==> src/rtl/vram_tile_pkg.sv <==
// Shared constants for the tile VRAM writer: piece/attribute encodings, tile codes and FSM states.
package vram_tile_pkg;

  localparam logic [2:0] PIECE_I = 3'd0;
  localparam logic [2:0] PIECE_T = 3'd1;
  localparam logic [2:0] PIECE_O = 3'd2;
  localparam logic [2:0] PIECE_J = 3'd3;
  localparam logic [2:0] PIECE_L = 3'd4;
  localparam logic [2:0] PIECE_S = 3'd5;
  localparam logic [2:0] PIECE_Z = 3'd6;

  localparam logic [2:0] ATTR_NORMAL    = 3'd0;
  localparam logic [2:0] ATTR_LIGHT     = 3'd1;
  localparam logic [2:0] ATTR_LIGHT_ALT = 3'd2;
  localparam logic [2:0] ATTR_SHADOW    = 3'd3;
  localparam logic [2:0] ATTR_GARBAGE   = 3'd4;
  localparam logic [2:0] ATTR_BG        = 3'd5;
  localparam logic [2:0] ATTR_BG_DARK   = 3'd6;

  localparam logic [7:0] CODE_SHADOW    = 8'd7;
  localparam logic [7:0] CODE_GARBAGE   = 8'd8;
  localparam logic [7:0] CODE_BG        = 8'd9;
  localparam logic [7:0] CODE_BG_DARK   = 8'd10;
  localparam logic [7:0] LIGHT_BASE     = 8'd11;
  localparam logic [7:0] LIGHT_ALT_BASE = 8'd18;
  localparam logic [7:0] CODE_ERR       = 8'h3F;

  typedef enum logic [1:0] {
    ST_IDLE  = 2'd0,
    ST_WRITE = 2'd1,
    ST_DONE  = 2'd2
  } wr_state_e;

endpackage

==> src/rtl/tile_code_encode.sv <==
// Combinational (piece, attribute) -> 8-bit tile code; the inverse of the video-side tile decoder.
module tile_code_encode
  import vram_tile_pkg::*;
(
  input  logic [2:0] i_piece,
  input  logic [2:0] i_attr,
  output logic [7:0] o_code
);

  logic w_piece_ok;
  assign w_piece_ok = (i_piece <= PIECE_Z);

  // Piece-coloured attributes need a valid piece; anything undefined maps to the magenta error tile.
  always_comb begin
    o_code = CODE_ERR;
    case (i_attr)
      ATTR_NORMAL: begin
        if (w_piece_ok) o_code = {5'd0, i_piece};
        else            o_code = CODE_ERR;
      end
      ATTR_LIGHT: begin
        if (w_piece_ok) o_code = LIGHT_BASE + {5'd0, i_piece};
        else            o_code = CODE_ERR;
      end
      ATTR_LIGHT_ALT: begin
        if (w_piece_ok) o_code = LIGHT_ALT_BASE + {5'd0, i_piece};
        else            o_code = CODE_ERR;
      end
      ATTR_SHADOW:  o_code = CODE_SHADOW;
      ATTR_GARBAGE: o_code = CODE_GARBAGE;
      ATTR_BG:      o_code = CODE_BG;
      ATTR_BG_DARK: o_code = CODE_BG_DARK;
      default:      o_code = CODE_ERR;
    endcase
  end

endmodule

==> src/rtl/vram_tile_writer.sv <==
// Tile VRAM write sequencer: one VRAM write per cell of a (piece, attr) rectangle, x inner / y outer.
// Define TILE_WRITER_CLEAR_EN to add the clear_req port (whole-field fill with the BG code).
module vram_tile_writer
  import vram_tile_pkg::*;
#(
  parameter int COLS      = 10,
  parameter int ROWS      = 20,
  parameter int COL_W     = 4,
  parameter int ROW_W     = 5,
  parameter int ADDR_W    = 9,
  parameter int BASE_ADDR = 0
) (
  input  logic              clk,
  input  logic              rst,
  input  logic              req_valid,
  output logic              req_ready,
  input  logic [COL_W-1:0]  req_x,
  input  logic [ROW_W-1:0]  req_y,
  input  logic [COL_W-1:0]  req_w,
  input  logic [ROW_W-1:0]  req_h,
  input  logic [2:0]        req_piece,
  input  logic [2:0]        req_attr,
`ifdef TILE_WRITER_CLEAR_EN
  input  logic              clear_req,
`endif
  output logic              vram_we,
  input  logic              vram_gnt,
  output logic [ADDR_W-1:0] vram_addr,
  output logic [7:0]        vram_wdata,
  output logic              busy,
  output logic              done
);

  // One extra bit so rectangles running past the field edge can be walked and clipped.
  localparam int XW = COL_W + 1;
  localparam int YW = ROW_W + 1;

  wr_state_e         r_state;
  wr_state_e         w_next_state;
  logic [XW-1:0]     r_x, r_x0, r_xlast;
  logic [YW-1:0]     r_y, r_ylast;
  logic [ADDR_W-1:0] r_row_base, r_addr;
  logic              r_we;
  logic [7:0]        r_wdata;

  logic [7:0]        w_code, w_ld_code;
  logic              w_clear, w_ready, w_start, w_ld_empty;
  logic [XW-1:0]     w_ld_x, w_ld_xlast, w_nx;
  logic [YW-1:0]     w_ld_y, w_ld_ylast, w_ny;
  logic [ADDR_W-1:0] w_ld_base, w_nbase;
  logic              w_last_col, w_last_row, w_last_cell, w_cell_done;

  function automatic logic f_in_field(input logic [XW-1:0] x, input logic [YW-1:0] y);
    return (x < XW'(COLS)) && (y < YW'(ROWS));
  endfunction

  tile_code_encode u_encode (
    .i_piece (req_piece),
    .i_attr  (req_attr),
    .o_code  (w_code)
  );

`ifdef TILE_WRITER_CLEAR_EN
  assign w_clear = (r_state == ST_IDLE) && clear_req;
`else
  assign w_clear = 1'b0;
`endif
  assign w_ready = (r_state == ST_IDLE) && !w_clear;
  assign w_start = (req_valid && w_ready) || w_clear;

  // Rectangle parameters captured at acceptance; a clear is a full-field BG rectangle.
  always_comb begin
    w_ld_x     = {1'b0, req_x};
    w_ld_y     = {1'b0, req_y};
    w_ld_xlast = {1'b0, req_x} + {1'b0, req_w} - XW'(1);
    w_ld_ylast = {1'b0, req_y} + {1'b0, req_h} - YW'(1);
    w_ld_code  = w_code;
    w_ld_empty = (req_w == '0) || (req_h == '0);
    if (w_clear) begin
      w_ld_x     = '0;
      w_ld_y     = '0;
      w_ld_xlast = XW'(COLS - 1);
      w_ld_ylast = YW'(ROWS - 1);
      w_ld_code  = CODE_BG;
      w_ld_empty = 1'b0;
    end else begin
      w_ld_code  = w_code;
    end
  end

  // Constant-coefficient product, used once per request; per-row stepping is add-only.
  assign w_ld_base = ADDR_W'(BASE_ADDR) + ADDR_W'(w_ld_y) * ADDR_W'(COLS);

  assign w_last_col  = (r_x == r_xlast);
  assign w_last_row  = (r_y == r_ylast);
  assign w_last_cell = w_last_col && w_last_row;
  assign w_cell_done = (r_state == ST_WRITE) && (!r_we || vram_gnt);

  // Next cell position and row base after the current cell completes.
  always_comb begin
    w_nx    = r_x + XW'(1);
    w_ny    = r_y;
    w_nbase = r_row_base;
    if (w_last_col) begin
      w_nx    = r_x0;
      w_ny    = r_y + YW'(1);
      w_nbase = r_row_base + ADDR_W'(COLS);
    end else begin
      w_nx    = r_x + XW'(1);
      w_ny    = r_y;
      w_nbase = r_row_base;
    end
  end

  // FSM next state.
  always_comb begin
    w_next_state = r_state;
    case (r_state)
      ST_IDLE: begin
        if (w_start) w_next_state = w_ld_empty ? ST_DONE : ST_WRITE;
        else         w_next_state = ST_IDLE;
      end
      ST_WRITE: begin
        if (w_cell_done && w_last_cell) w_next_state = ST_DONE;
        else                            w_next_state = ST_WRITE;
      end
      ST_DONE: w_next_state = ST_IDLE;
      default: w_next_state = ST_IDLE;
    endcase
  end

  // FSM state register.
  always_ff @(posedge clk) begin
    if (rst) r_state <= ST_IDLE;
    else     r_state <= w_next_state;
  end

  // Cell walker and registered VRAM write port; outputs hold while a write is stalled.
  always_ff @(posedge clk) begin
    if (rst) begin
      r_x        <= '0;
      r_x0       <= '0;
      r_xlast    <= '0;
      r_y        <= '0;
      r_ylast    <= '0;
      r_row_base <= '0;
      r_addr     <= '0;
      r_we       <= 1'b0;
      r_wdata    <= 8'd0;
    end else if (w_start) begin
      r_x        <= w_ld_x;
      r_x0       <= w_ld_x;
      r_xlast    <= w_ld_xlast;
      r_y        <= w_ld_y;
      r_ylast    <= w_ld_ylast;
      r_row_base <= w_ld_base;
      r_addr     <= w_ld_base + ADDR_W'(w_ld_x);
      r_wdata    <= w_ld_code;
      r_we       <= !w_ld_empty && f_in_field(w_ld_x, w_ld_y);
    end else if (w_cell_done) begin
      if (w_last_cell) begin
        r_we <= 1'b0;
      end else begin
        r_x        <= w_nx;
        r_y        <= w_ny;
        r_row_base <= w_nbase;
        r_addr     <= w_nbase + ADDR_W'(w_nx);
        r_we       <= f_in_field(w_nx, w_ny);
      end
    end
  end

  assign req_ready  = w_ready;
  assign vram_we    = r_we;
  assign vram_addr  = r_addr;
  assign vram_wdata = r_wdata;
  assign busy       = (r_state != ST_IDLE);
  assign done       = (r_state == ST_DONE);

endmodule

==> config.mk <==
export PLATFORM = asap7
export DESIGN_NAME = vram_tile_writer
export DESIGN_NICKNAME = d
export VERILOG_FILES = /design/src/rtl/vram_tile_pkg.sv /design/src/rtl/tile_code_encode.sv /design/src/rtl/vram_tile_writer.sv
export SDC_FILE = /design/constraint.sdc
export NUM_CORES = 1
export LEC_CHECK = 0
export BUFFER_PORTS_ARGS = -buffer_cell BUFx2_ASAP7_75t_R
export CAP_MARGIN = 25
export CORE_ASPECT_RATIO = 0.5
export CORE_MARGIN = 0.5
export CORE_UTILIZATION = 43
export CORNER = BC
export CTS_CLUSTER_DIAMETER = 8
export DETAILED_ROUTE_END_ITERATION = 10
export PLACE_DENSITY_LB_ADDON = 0.15
export SLEW_MARGIN = 20
export SYNTH_ARGS = -nofsm -noshare
export SYNTH_HDL_FRONTEND = slang
export SYNTH_SLANG_ARGS = --single-unit
==> constraint.sdc <==
# times in ps, capacitances in fF
create_clock -name clk -period 1060 [get_ports clk]
set_input_delay 212 -clock clk [delete_from_list [all_inputs] [get_ports clk]]
set_output_delay 212 -clock clk [all_outputs]
set_load 5 [all_outputs]
==> asap7_excerpts/config.mk <==
# Some lines of asap7/config.mk
# A value set with ?= is a default, which the design's own settings replace.
export DONT_USE_CELLS          = *x1p*_ASAP7* *xp*_ASAP7*
export DONT_USE_CELLS          += SDF* ICG*
export MIN_ROUTING_LAYER       ?= M2
export MIN_CLK_ROUTING_LAYER   ?= M4
export MAX_ROUTING_LAYER       ?= M7
==> asap7_excerpts/tech.lef <==
# Some lines of asap7/lef/asap7_tech_1x_201209.lef
LAYER M1
  TYPE ROUTING ;
  DIRECTION VERTICAL ;
  PITCH 0.036 ;
  WIDTH 0.018 ;
END M1
LAYER M2
  TYPE ROUTING ;
  DIRECTION HORIZONTAL ;
  WIDTH 0.018 ;
  PITCH 0.045 0.036 ;
END M2
LAYER M3
  TYPE ROUTING ;
  DIRECTION VERTICAL ;
  PITCH 0.036 ;
  WIDTH 0.018 ;
END M3
LAYER M4
  TYPE ROUTING ;
  DIRECTION HORIZONTAL ;
  PITCH 0.048 ;
  WIDTH 0.024 ;
END M4
LAYER M5
  TYPE ROUTING ;
  DIRECTION VERTICAL ;
  PITCH 0.048 ;
  WIDTH 0.024 ;
END M5
LAYER M6
  TYPE ROUTING ;
  DIRECTION HORIZONTAL ;
  PITCH 0.064 ;
  WIDTH 0.032 ;
END M6
LAYER M7
  TYPE ROUTING ;
  DIRECTION VERTICAL ;
  PITCH 0.064 ;
  WIDTH 0.032 ;
  TYPE ROUTING ;
  DIRECTION VERTICAL ;
END M7
# Some lines of asap7/lef/asap7sc7p5t_28_R_1x_220121a.lef
SITE asap7sc7p5t
  CLASS CORE ;
  SIZE 0.054 BY 0.270 ;
END asap7sc7p5t
==> asap7_excerpts/setRC.tcl <==
# Some lines of asap7/setRC.tcl
# Resistance in kohm and capacitance in fF, per um of wire. Final timing uses extracted values instead.
set_layer_rc -layer M2 -resistance 4.62311E-02 -capacitance 1.84542E-01
set_layer_rc -layer M3 -resistance 3.63251E-02 -capacitance 1.53955E-01
set_layer_rc -layer M4 -resistance 2.03083E-02 -capacitance 1.89434E-01
set_layer_rc -layer M5 -resistance 1.93005E-02 -capacitance 1.71593E-01
set_layer_rc -layer M6 -resistance 1.18619E-02 -capacitance 1.76146E-01
set_layer_rc -layer M7 -resistance 1.25311E-02 -capacitance 1.47030E-01
set_wire_rc -signal -resistance 3.23151E-02 -capacitance 1.73323E-01
set_wire_rc -clock -resistance 5.13971E-02 -capacitance 1.44549E-01
==> asap7_excerpts/cells.lib <==
/* An excerpt, not the whole library; the values are those that the flow read. Cells: for some kinds
   of gate, the type with the most instances after synthesis (run 1). It also covers part of the
   worst setup path after synthesis (run 1). Some of that path's arcs have their delay table, with
   only the index points near the path's slews and loads. Of an arc's conditions, only those that
   set its delay on the path are kept. Units and nominal conditions, the same in each file, are
   given once. Everything else is left out. */
/* asap7/lib/NLDM/asap7sc7p5t_AO_RVT_FF_nldm_211120.lib.gz */
library (asap7sc7p5t_AO_RVT_FF_nldm_211120) {
  delay_model : table_lookup;
  capacitive_load_unit (1,ff);
  leakage_power_unit : "1pW";
  time_unit : "1ps";
  voltage_unit : "1V";
  nom_temperature : 0;
  nom_voltage : 0.77;
  operating_conditions (PVT_0P77V_0C) {
    process : 1;
    temperature : 0;
    voltage : 0.77;
  }
  lu_table_template (delay_template_7x7_x1) {
    variable_1 : input_net_transition;
    variable_2 : total_output_net_capacitance;
  }
  cell (AO21x1_ASAP7_75t_R) {
    area : 0.08748;
    leakage_power () {
      value : 82.0151;
    }
    pin (Y) {
      direction : output;
      function : "(A1 * A2) + (B)";
    }
    pin (A1) {
      direction : input;
      capacitance : 0.620008;
    }
    pin (A2) {
      direction : input;
      capacitance : 0.634173;
    }
    pin (B) {
      direction : input;
      capacitance : 0.634463;
    }
  }
  cell (AOI21x1_ASAP7_75t_R) {
    area : 0.11664;
    pin (Y) {
      direction : output;
      function : "(!A1 * !B) + (!A2 * !B)";
      timing () {
        related_pin : "B";
        timing_sense : negative_unate;
        timing_type : combinational;
        when : "(A1 * !A2)";
        cell_rise (delay_template_7x7_x1) {
          index_1 ("10, 20");
          index_2 ("0.36, 0.72");
          values ( \
            "8.05003, 9.04459", \
            "10.1169, 11.4443" \
          );
        }
      }
    }
    pin (A1) {
      direction : input;
      capacitance : 1.23979;
    }
    pin (A2) {
      direction : input;
      capacitance : 1.08977;
    }
    pin (B) {
      direction : input;
      capacitance : 1.24162;
    }
  }
}
/* asap7/lib/NLDM/asap7sc7p5t_INVBUF_RVT_FF_nldm_220122.lib.gz */
library (asap7sc7p5t_INVBUF_RVT_FF_nldm_211120) {
  lu_table_template (delay_template_7x7_x1) {
    variable_1 : input_net_transition;
    variable_2 : total_output_net_capacitance;
  }
  cell (BUFx2_ASAP7_75t_R) {
    area : 0.0729;
    pin (Y) {
      direction : output;
      function : "A";
      timing () {
        related_pin : "A";
        timing_sense : positive_unate;
        timing_type : combinational;
        cell_rise (delay_template_7x7_x1) {
          index_1 ("5, 10");
          index_2 ("2.88, 5.76, 11.52, 23.04");
          values ( \
            "15.1458, 19.2469, 27.0069, 42.2618", \
            "16.6819, 20.7855, 28.5441, 43.7948" \
          );
        }
      }
    }
    pin (A) {
      direction : input;
      capacitance : 0.577042;
    }
  }
  cell (INVx1_ASAP7_75t_R) {
    area : 0.04374;
    leakage_power () {
      value : 32.6162;
    }
    pin (Y) {
      direction : output;
      function : "!A";
    }
    pin (A) {
      direction : input;
      capacitance : 0.683716;
    }
  }
}
/* asap7/lib/NLDM/asap7sc7p5t_OA_RVT_FF_nldm_211120.lib.gz */
library (asap7sc7p5t_OA_RVT_FF_nldm_211120) {
  cell (OA21x2_ASAP7_75t_R) {
    area : 0.10206;
    leakage_power () {
      value : 118.393;
    }
    pin (Y) {
      direction : output;
      function : "(A1 * B) + (A2 * B)";
    }
    pin (A1) {
      direction : input;
      capacitance : 0.618357;
    }
    pin (A2) {
      direction : input;
      capacitance : 0.64849;
    }
    pin (B) {
      direction : input;
      capacitance : 0.636321;
    }
  }
}
/* asap7/lib/NLDM/asap7sc7p5t_SIMPLE_RVT_FF_nldm_211120.lib.gz */
library (asap7sc7p5t_SIMPLE_RVT_FF_nldm_250407) {
  lu_table_template (delay_template_7x7) {
    variable_1 : input_net_transition;
    variable_2 : total_output_net_capacitance;
  }
  cell (AND3x1_ASAP7_75t_R) {
    area : 0.08748;
    pin (Y) {
      direction : output;
      function : "(A * B * C)";
      timing () {
        related_pin : "C";
        timing_sense : positive_unate;
        timing_type : combinational;
        cell_rise (delay_template_7x7) {
          index_1 ("10, 20");
          index_2 ("0.72, 1.44, 2.88, 5.76");
          values ( \
            "17.804, 20.4043, 24.8589, 32.8505", \
            "19.0026, 21.6116, 26.0782, 34.0846" \
          );
        }
      }
    }
    pin (A) {
      direction : input;
      capacitance : 0.653322;
    }
    pin (B) {
      direction : input;
      capacitance : 0.612447;
    }
    pin (C) {
      direction : input;
      capacitance : 0.645417;
    }
  }
  cell (NOR2x1_ASAP7_75t_R) {
    area : 0.08748;
    pin (Y) {
      direction : output;
      function : "(!A * !B)";
      timing () {
        related_pin : "A";
        timing_sense : negative_unate;
        timing_type : combinational;
        cell_rise (delay_template_7x7) {
          index_1 ("20, 40, 80");
          index_2 ("0.72, 1.44, 2.88, 5.76");
          values ( \
            "9.68593, 12.0373, 16.2116, 23.694", \
            "11.8207, 14.7139, 19.708, 28.227", \
            "14.3046, 18.1744, 24.5239, 34.8944" \
          );
        }
      }
    }
    pin (A) {
      direction : input;
      capacitance : 1.08944;
    }
    pin (B) {
      direction : input;
      capacitance : 1.10419;
    }
  }
  cell (XNOR2x2_ASAP7_75t_R) {
    area : 0.16038;
    cell_leakage_power : 154.365;
    leakage_power () {
      value : 154.365;
    }
    pin (Y) {
      direction : output;
      function : "(A * B) + (!A * !B)";
      timing () {
        related_pin : "B";
        timing_sense : negative_unate;
        timing_type : combinational;
        when : "!A";
        cell_fall (delay_template_7x7) {
          index_1 ("5, 10");
          index_2 ("1.44, 2.88, 5.76");
          values ( \
            "24.56, 27.1547, 31.4057", \
            "25.7601, 28.3497, 32.6001" \
          );
        }
      }
    }
    pin (A) {
      direction : input;
      capacitance : 1.08224;
    }
    pin (B) {
      direction : input;
      capacitance : 1.01434;
    }
  }
}
/* asap7/lib/NLDM/asap7sc7p5t_SEQ_RVT_FF_nldm_220123.lib */
library (asap7sc7p5t_SEQ_RVT_FF_nldm_220123) {
  cell (DFFHQNx1_ASAP7_75t_R) {
    area : 0.2916;
    leakage_power () {
      value : 150.698;
    }
    pin (QN) {
      direction : output;
      function : "IQN";
    }
    pin (CLK) {
      direction : input;
      capacitance : 0.52201;
    }
    pin (D) {
      direction : input;
      capacitance : 0.62135;
    }
    ff (IQN,IQNN) {
      clocked_on : "CLK";
      next_state : "!D";
    }
  }
}
### Yosys cells after proc, flatten, opt, wreduce, memory -nomap -nowiden

Cells that the tools add are included.

* add/subtract/negate cells: 11
* multiply operators: 1
* div/mod/pow operators: 0
* order comparisons: 5
* equality and inequality tests: 11
* shift operators: 0
* mux-type cells: 26
* bitwise operators: 1
* reduce and logical (&&, ||, !) cells: 20

Operators by type and width (number)
* $mux W9: 7
* $pmux W8 S7: 1
* $mux W6: 5
* $mux W5: 4
* $mux W8: 2
* $add A9 B4 Y9: 1
* $add A9 B4 Y9 const B: 1
* $add A9 B5 Y9: 1
* $eq A3 B3 Y1 const B: 3
* $mul A5 B3 Y8 const B: 1
* $logic_and A1 B1 Y1: 7
* $add A5 B3 Y6 const A: 1
* $add A5 B5 Y6: 1
* $add A6 B1 Y6 const B: 1
* $eq A3 B2 Y1 const B: 2
* $eq A6 B6 Y1: 1
* $lt A6 B5 Y1 const B: 1
* $mux W2: 3
* $sub A6 B1 Y6 const B: 1
* $add A4 B3 Y5 const A: 1
* $add A4 B4 Y5: 1
* $add A5 B1 Y5 const B: 1
* $eq A5 B5 Y1: 1
* $logic_not A5 Y1: 1
* 20 further kinds: 26

* register bits: 55
* bits in latches: 0
* memory bits (writable): 0
* ROM bits: 0
* input port bits: 28
* output and inout port bits: 21
* word-level logic and storage cells: 86
* memories kept: 0

### Logic depth before layout (Yosys ltp)

Gate-level depths: netlist (run 1).

* depth after elaboration: 7
* mapped depth: 17
* mapped depth without buffers: 14

### By module

From an unflattened synthesis (run 1), not the netlist that was laid out.

* cell total of the unflattened synthesis: 484
* area, all modules: 59.676 um^2

By module, submodules not included
* vram_tile_writer: times used 1, cells an instance 439, area each 55.419 um^2, sequential area each 15.455 um^2
* tile_code_encode: times used 1, cells an instance 45, area each 4.257 um^2, sequential area each 0.000 um^2

### Worst setup path after synthesis (run 1)

OpenSTA, ideal clock, no wires.

* path kind: input -> register
* start point: input req_y[3]
* end point: register r_addr[7] (netlist: vram_addr[7])
* setup time: 15.3 ps
* data arrival time: 435.2 ps
* required time: 1044.7 ps
* path slack: 609.6 ps
* cell stages on the path: 9
* buffers on the path: 1
* cells stage by stage: BUFx2 XOR2x2 AND3x1 FAx1 NOR2x1 AND2x2 XNOR2x2 AO221x1 AOI21x1

* cells in the longest elaborated chain, start to end: 3

RTL lines
* from (decl): RTL line vram_tile_writer.sv:18 `input logic [ROW_W-1:0] req_y,`
* $mul A5 B3 Y8: RTL line vram_tile_writer.sv:92 `assign w_ld_base = ADDR_W'(BASE_ADDR) + ADDR_W'(w_ld_y) * ADDR_W'(COLS);`
* $add A9 B4 Y9: RTL line vram_tile_writer.sv:157 `r_addr <= w_ld_base + ADDR_W'(w_ld_x);`
* $mux W9: RTL line vram_tile_writer.sv:150 `end else if (w_start) begin`
* to (signal assigned): RTL line vram_tile_writer.sv:157
* to (signal assigned): RTL line vram_tile_writer.sv:167 `r_addr <= w_nbase + ADDR_W'(w_nx);`
* to (decl): RTL line vram_tile_writer.sv:42 `logic [ADDR_W-1:0] r_row_base, r_addr;`

No other way between the ends.
A chain may end at the register's enable or synchronous reset.

### Final worst setup path (run 1)

* start point: register r_x[0]
* end point: register r_addr[6] (netlist: vram_addr[6])

* cells in the longest elaborated chain, start to end: 6
* elaborated cells between the ends (all ways): 11
* those cells by class: 2 x add/sub; 2 x eq/ne; 5 x mux; 2 x reduce/logical

RTL lines
* from (decl): RTL line vram_tile_writer.sv:40 `logic [XW-1:0] r_x, r_x0, r_xlast;`
* from (signal assigned): RTL line vram_tile_writer.sv:151 `r_x <= w_ld_x;`
* from (signal assigned): RTL line vram_tile_writer.sv:164 `r_x <= w_nx;`
* $add A5 B1 Y5 / $eq A5 B5 Y1 (equally long branches): RTL line vram_tile_writer.sv:109, vram_tile_writer.sv:94
* $mux W5 / $mux W9 (equally long branches): RTL line vram_tile_writer.sv:104 `if (w_last_col) begin`
* $add A9 B5 Y9: RTL line vram_tile_writer.sv:167
* $mux W9: RTL line vram_tile_writer.sv:161 `if (w_last_cell) begin`
* $mux W9: RTL line vram_tile_writer.sv:160 `end else if (w_cell_done) begin`
* $mux W9: RTL line vram_tile_writer.sv:150

Several ways; a longest one is shown, not always the timed one. The select of a mux whose other input is x is not followed.

### The excerpt's cells in the synthesized netlist (run 1)

Instances and area
* INVx1: number 60, area 2.624 um^2
* DFFHQNx1: number 51, area 14.872 um^2
* XNOR2x2: number 34, area 5.453 um^2
* OA21x2: number 33, area 3.368 um^2
* AO21x1: number 32, area 2.799 um^2
* BUFx2: number 28, area 2.041 um^2
* NOR2x1: number 26, area 2.274 um^2
* AND3x1: number 19, area 1.662 um^2
* AOI21x1: number 9, area 1.050 um^2
* types not in the excerpt (33): number 205, area 23.926 um^2
* total: number 497, area 60.070 um^2

### Cell delays on the worst setup path before layout (run 1)

OpenSTA, ideal clock, no wires.

* path kind: input -> register
* arrival at the input port: 212.0 ps

Arcs
* BUFx2: pins A->Y, edge in and out rise->rise, input transition 0.0 ps, fanout 9, load capacitance 7.76 fF, arc delay 20.4 ps
* XOR2x2: pins B->Y, edge in and out rise->rise, input transition 25.8 ps, fanout 2, load capacitance 1.72 fF, arc delay 30.2 ps
* AND3x1: pins C->Y, edge in and out rise->rise, input transition 10.1 ps, fanout 1, load capacitance 1.65 fF, arc delay 21.1 ps
* FAx1: pins CI->SN, edge in and out rise->fall, input transition 14.8 ps, fanout 3, load capacitance 3.37 fF, arc delay 62.5 ps
* NOR2x1: pins A->Y, edge in and out fall->rise, input transition 52.6 ps, fanout 3, load capacitance 2.11 fF, arc delay 18.3 ps
* AND2x2: pins A->Y, edge in and out rise->rise, input transition 22.3 ps, fanout 1, load capacitance 1.01 fF, arc delay 16.9 ps
* XNOR2x2: pins B->Y, edge in and out rise->fall, input transition 7.5 ps, fanout 1, load capacitance 0.57 fF, arc delay 23.6 ps
* AO221x1: pins B1->Y, edge in and out fall->fall, input transition 6.4 ps, fanout 1, load capacitance 1.24 fF, arc delay 21.1 ps
* AOI21x1: pins B->Y, edge in and out fall->rise, input transition 11.5 ps, fanout 1, load capacitance 0.62 fF, arc delay 9.1 ps

* data arrival time: 435.2 ps
* required time: 1044.7 ps
* path slack: 609.6 ps

==> impl_metrics.env, run 1 <==
export IMPL_final_layout_size_suffix_gt1_frac=0.396
export IMPL_antenna_violating_nets_post_route=0
export IMPL_grt_util_all_layers=0.0870
export IMPL_place_detailed_instances=567
export IMPL_postCtsSetupRepairBufs=0
export IMPL_max_cap_violations=0
export IMPL_postSynthRegisterBits=51
export IMPL_numCtsBuffers=5
export IMPL_cts_sinks=51
export IMPL_pwr_density_cell_mw_per_mm2=4100
export IMPL_die_width_um=17.7
export IMPL_core_rowCount=30
export IMPL_synthesized_area_fraction_occupied_by_xor_and_xnor_cells=0.150
export IMPL_path_max_fanout=19
export IMPL_gp_congestion=0.560
export IMPL_via_count_of_the_first_global_routing_pass=3916
export IMPL_viasPerCell=7.34
export IMPL_core_area_um2=135
export IMPL_synth_area_um2=60.1
export IMPL_uppermost_layer_routed="M5"
export IMPL_report_final_hold_viol_count=0
export IMPL_yosys_area_share_adder=0.0371
export IMPL_cts_reportedPaths_clkPinSlew_ps=23
export IMPL_layoutNonFillerInstCount=575
export IMPL_detail_route_wirelength_m2_um=536
export IMPL_dp_final_hpwl_um=826
export IMPL_psw_mw=0.0935
export IMPL_antenna_cells=0
export IMPL_m3RoutedLength_um=534
export IMPL_dominant_combinational_cell_family_by_area_after_synthesis="simple AND/OR/NAND/NOR gates"
export IMPL_drv_slew=0
export IMPL_grt_max_degree=46
export IMPL_p_seq_frac=0.363
export IMPL_route_final_wire_length_mm=1.16
export IMPL_synth_lib_cells_used_distinct=42
export IMPL_asyncSetResetFlopFracSynth=0
export IMPL_period_share=0.403
export IMPL_final_net_count=551
export IMPL_initial_core_util=0.446
export IMPL_synthesis_yosys_warnings=1
export IMPL_worstMarginPinSlew_ps=191
export IMPL_wl_m4_um=68
export IMPL_internal_power_mw=0.165
export IMPL_hold_buffers=0
export IMPL_vdd_ir_drop_worst_mv=1.18
export IMPL_synth_seq_area_share=0.248
export IMPL_netlist_top_cell_by_area="DFFHQNx1"
export IMPL_power_share_combinational=0.460
export IMPL_grt_overflow=0
export IMPL_synth_top_cells_by_area="DFFHQNx1 25%, XNOR2x2 9.1%, OA21x2 5.6%"
export IMPL_top_achievable_clock_speed_mhz=2340
export IMPL_layout_cell_area_non_filler_um2=63.0
export IMPL_cp_required_ps=1092
export IMPL_buffers_from_clock_root_to_sink_at_most=2
export IMPL_post_drt_wl_per_cell_um=2.02
export IMPL_crit_arrival_ps=460
export IMPL_setup_viol=0
export IMPL_area_delta_synth_final_pct=4.88
export IMPL_clockRootBuffer="BUFx4"
export IMPL_run_status="finished, final reports clean"
export IMPL_post_route_drc_count=0
export IMPL_post_synth_top_area_fraction=0.248
export IMPL_die_height_um=9.36
export IMPL_die_area_um2=166
export IMPL_power_leakage_nw=41.4
export IMPL_drtIter0Drc=68
export IMPL_holdCritPathClass="flop to flop"
export IMPL_syn_mean_instance_area_um2=0.121
export IMPL_clock_skew_final_ps=3.25
export IMPL_setup_tns_final_ps=0
export IMPL_syn_instance_count=497
export IMPL_cp_start_kind="flop"
export IMPL_report_power_total_mw=0.258
export IMPL_cts_htree_levels=2
export IMPL_tritoncts_clock_tree="built"
export IMPL_slew_headroom=0.404
export IMPL_drt_first_pass_iters=2
export IMPL_grt_first_pass_wirelength_mm=1.85
export IMPL_dominantRegCellSynth="DFFHQNx1"
export IMPL_worstSkewPairLatency_ps=45
export IMPL_power_share_clock=0.177
export IMPL_final_period_minus_worst_setup_slack_ps=428
export IMPL_finish_utilization=0.468
export IMPL_num_vias=4223
export IMPL_postCtsResizedCells=0
export IMPL_critPathCaptureType="flop"
export IMPL_numPortBuffers=46
export IMPL_synth_simple_gate_area_frac=0.234
export IMPL_synth_compound_area_frac=0.233
export IMPL_criticalPathCategory="flop to flop"
export IMPL_rsz0062_at_grt="no"
export IMPL_netSwitchingFraction=0.362
export IMPL_design_portCount=49
export IMPL_post_dp_cell_area_um2=62.1
## critical path: stages (launching register included)
cell and delay [ps]:
DFFHQNx1 61, XOR2x1 27, OR5x1 80, AND3x1 27, AOI21x1 17, INVx1 15
FAx1 33, OR2x2 25, OR2x2 15, AOI21x1 7, OR3x1 25, AOI22x1 19
OA21x2 22, XNOR2x2 25, AOI211x1 10
## final cells by class
type / count / area [um2]
tie cells: 2 / 0.0875
repair buffers: 47 / 3.44
clock inverters: 1 / 0.0729
flip-flops and latches: 51 / 14.9
inverters: 60 / 2.62
fillers: 733 / 71.7
clock buffers: 7 / 0.860
well taps: 60 / 1.75
multi-input cells: 347 / 39.3
## metrics by stage
stage,setup slack [ps],hold WS (ps)
after CTS,634,41.5
after global placement,599,41.3
after floorplan,610,39.0
final,632,41.1
after detailed placement,597,40.3
after global routing,616,43.7
## state kept, by name, indices dropped and copies added, names as in the netlist
register    count
r_x             5
r_row_base      8
vram_wdata      6
vram_we         1
r_x0            4
r_ylast         6
r_state         2
r_y             6
r_xlast         5
vram_addr       8
## cell families after synthesis
kind of cell / count (synthesis)
XOR/XNOR: 56
AND/OR/NAND/NOR: 151
AO/OA/AOI/OAI: 128
flip-flops: 51
adder cells (fa/ha/maj): 12
other: 1
buffers and inverters: 98
## Yosys cell counts, types with 12 or more instances
library cell and n:
BUFx2 28, INVx1 60, OR3x1 23, OA21x2 33
OR2x2 12, AND2x2 18, NOR2x1 26, OA211x2 25
NAND2x1 29, XNOR2x2 34, DFFHQNx1 51, XOR2x2 19
AO21x1 32, AND3x1 19
## metal layers
layer / vias to the layer above / global-route usage
M1: 1671 / -
M2: 2325 / 0.218
M5: 0 / 0.0143
M4: 40 / 0.0201
M3: 187 / 0.168
M6: 0 / 0
M7: - / 0
## cells in the final DEF (no fill, tap or decap), types with 3 or more instances in the layout
cell,synthesis,routed
INVx1,60,60
DFFHQNx1,51,51
BUFx2,28,46
XNOR2x2,34,34
OA21x2,33,33
AO21x1,32,32
NAND2x1,29,29
NOR2x1,26,26
OA211x2,25,25
OR3x1,23,23
XOR2x2,19,19
AND3x1,19,19
AND2x2,18,18
OR2x2,12,12
OAI21x1,9,9
AOI21x1,9,9
OR4x1,9,9
FAx1,9,9
AO32x1,7,7
AND4x1,6,6
BUFx4,0,5
AOI211x1,4,4
AO221x1,4,4
MAJx2,3,3
## power by group through the flow
stage,registers (mW),logic (mW),clock network [mW]
2_1_floorplan,0.0935,0.113,0
3_3_place_gp,0.0966,0.119,0
3_5_place_dp,0.0966,0.118,0
4_1_cts,0.0938,0.119,0.0464
5_1_grt,0.0944,0.124,0.0482
6_report,0.0937,0.119,0.0457
## worst paths after layout
| check | from | depth (start not counted) | slack (ps) | to |
|---|---|---|---|---|
| worst max-delay path | r_x[0] | 14 | 632 | vram_addr[6] |
| worst min-delay path | vram_wdata[5] | 1 | 41 | vram_wdata[5] |
| worst max register to register | r_x[0] | 14 | 632 | vram_addr[6] |
| worst min register to register | vram_wdata[5] | 1 | 41 | vram_wdata[5] |
(Power assumes the default switching activity.)
==> run 2, diff against run 1 <==
Clock period 1060 ps to 380 ps, I/O delays scaled along.
==> impl_metrics.env, run 2 (synthesized netlist as in run 1, its figures left out) <==
export IMPL_place_worst_setup_slack_ps=21.7
export IMPL_grt_max_degree=46
export IMPL_tritoncts_clock_tree="built"
export IMPL_critical_path_cell_chain="XOR2x1, OR5x1, AND3x1, AOI21x1, INVx1, FAx1, OR2x2, OR2x2, AOI21x1, OR3x1, AOI22x1, OA21x2, XNOR2x2, AOI211x1"
export IMPL_initial_core_util=0.446
export IMPL_core_rowCount=30
export IMPL_hold_buffers=0
export IMPL_cts_htree_levels=2
export IMPL_report_final_hold_viol_count=0
export IMPL_slew_headroom=0.711
export IMPL_worst_hold_startpoint="vram_wdata[5]"
export IMPL_dp_final_hpwl_um=856
export IMPL_layoutNonFillerInstCount=582
export IMPL_final_layout_size_suffix_gt1_frac=0.404
export IMPL_antenna_cells=0
export IMPL_final_period_minus_worst_setup_slack_ps=366
export IMPL_critical_r2r_capture="vram_addr[6]"
export IMPL_die_height_um=9.36
export IMPL_grt_overflow=0
export IMPL_fill_cells=714
export IMPL_max_cap_violations=0
export IMPL_die_area_um2=166
export IMPL_pwr_density_cell_mw_per_mm2=11100
export IMPL_critical_path_max_stage_delay_ps=56
export IMPL_via_count_of_the_first_global_routing_pass=3953
export IMPL_crit_arrival_ps=398
export IMPL_drv_slew=0
export IMPL_critPathCaptureType="flop"
export IMPL_top_achievable_clock_speed_mhz=2730
export IMPL_post_dp_cell_area_um2=62.8
export IMPL_post_route_drc_count=0
export IMPL_power_leakage_nw=41.9
export IMPL_whs_path_depth=1
export IMPL_final_common_cell="INVx1"
export IMPL_period_share=0.963
export IMPL_grt_util_all_layers=0.0883
export IMPL_fin_worst_hold_slack_ps=41.1
export IMPL_place_detailed_instances=575
export IMPL_cp_num_buf_inv=1
export IMPL_route_final_wire_length_mm=1.17
export IMPL_design_portCount=49
export IMPL_postCtsResizedCells=0
export IMPL_drtIter0Drc=66
export IMPL_core_area_um2=135
export IMPL_run_status="finished, final reports clean"
export IMPL_path_max_fanout=6
export IMPL_criticalPathCategory="flop to flop"
export IMPL_vdd_ir_drop_worst_mv=3.09
export IMPL_layout_common_cells="60 x INVx1, 51 x DFFHQNx1, 47 x BUFx2, 34 x XNOR2x2, 33 x OA21x2"
export IMPL_antenna_violating_nets_post_route=0
export IMPL_worst_r2r_cell_count=14
export IMPL_critical_path_top_delay_family="simple AND/OR/NAND/NOR gates"
export IMPL_numCtsBuffers=5
export IMPL_viasPerCell=7.39
export IMPL_timing_reg2reg_setup_slack_ps=14
export IMPL_rr_startpoint="r_x[2]"
export IMPL_postCtsSetupRepairBufs=0
export IMPL_cts_sinks=51
export IMPL_cp_start_kind="flop"
export IMPL_finalWorstSetupSlack_ps=14.1
export IMPL_grt_first_pass_wirelength_mm=1.89
export IMPL_cp_required_ps=412
export IMPL_post_drt_wl_per_cell_um=2.01
export IMPL_drt_first_pass_iters=2
export IMPL_setup_tns_final_ps=0
export IMPL_crit_path_top_delay_cell="DFFHQNx1"
export IMPL_buffers_from_clock_root_to_sink_at_most=2
export IMPL_clockRootBuffer="BUFx4"
export IMPL_layout_cell_area_non_filler_um2=63.4
export IMPL_area_delta_synth_final_pct=5.58
export IMPL_cts_reportedPaths_clkPinSlew_ps=21
export IMPL_clock_skew_final_ps=3.10
export IMPL_worstMarginPinSlew_ps=92.5
export IMPL_final_net_count=559
export IMPL_setup_viol=0
export IMPL_gp_congestion=0.554
export IMPL_rsz0062_at_grt="no"
export IMPL_worstSkewPairLatency_ps=44
export IMPL_num_vias=4302
export IMPL_holdCritPathClass="flop to flop"
export IMPL_end_point_of_the_worst_hold_path="vram_wdata[5]"
export IMPL_die_width_um=17.7
export IMPL_numPortBuffers=46
## run 2: cell count changes in the layout (fill, tap and decap cells not counted)
cell / before / now
BUFx2: 46 / 47
BUFx4f: 1 / 0
BUFx12: 1 / 0
BUFx3: 1 / 9
## run 2: worst max-delay path by stage
stage / start / slack (ps) / cells past startpoint / end
4_1_cts: r_x[2] / 16 / 14 / vram_addr[6]
3_3_place_gp: r_x[2] / 25 / 14 / vram_addr[8]
2_1_floorplan: r_x[2] / 23 / 16 / vram_addr[8]
5_1_grt: r_x[2] / 4 / 14 / vram_addr[6]
6_report: r_x[2] / 14 / 14 / vram_addr[6]
3_5_place_dp: r_x[2] / 22 / 14 / vram_addr[8]
## run 2: per-stage QoR
stage | utilization | power [mW]
after floorplan | - | 0.575
after global placement | 0.466 | 0.609
after detailed placement | 0.466 | 0.608
after CTS | 0.471 | 0.707
after global routing | 0.471 | 0.728
final | 0.471 | 0.705
## run 2: per-layer routing
layer,GRT usage,routed length [um],vias up
M1,-,-,1685
M2,0.228,547,2385
M3,0.163,514,198
M4,0.0239,90,34
M5,0.0136,19,0
M6,0,0,0
M7,0,0,-
## run 2: power breakdown
part / total, mW / internal (mW) / leakage, nW / switching [mW]
sequential: 0.259 / 0.236 / 8.25 / 0.0234
clock: 0.104 / 0.0368 / 0.473 / 0.0675
combinational: 0.342 / 0.172 / 33.1 / 0.170
## run 2: area by class of cell
class / count / area (um2) / area share
sequential: 51 / 14.9 / 0.234
tie: 2 / 0.0875 / 0.00138
clock inverter: 1 / 0.0729 / 0.00115
tap: 60 / 1.75 / 0.0276
clock buffer: 6 / 0.583 / 0.00920
inverter: 60 / 2.62 / 0.0414
multi-input combinational: 347 / 39.3 / 0.620
timing repair buffer: 55 / 4.14 / 0.0653
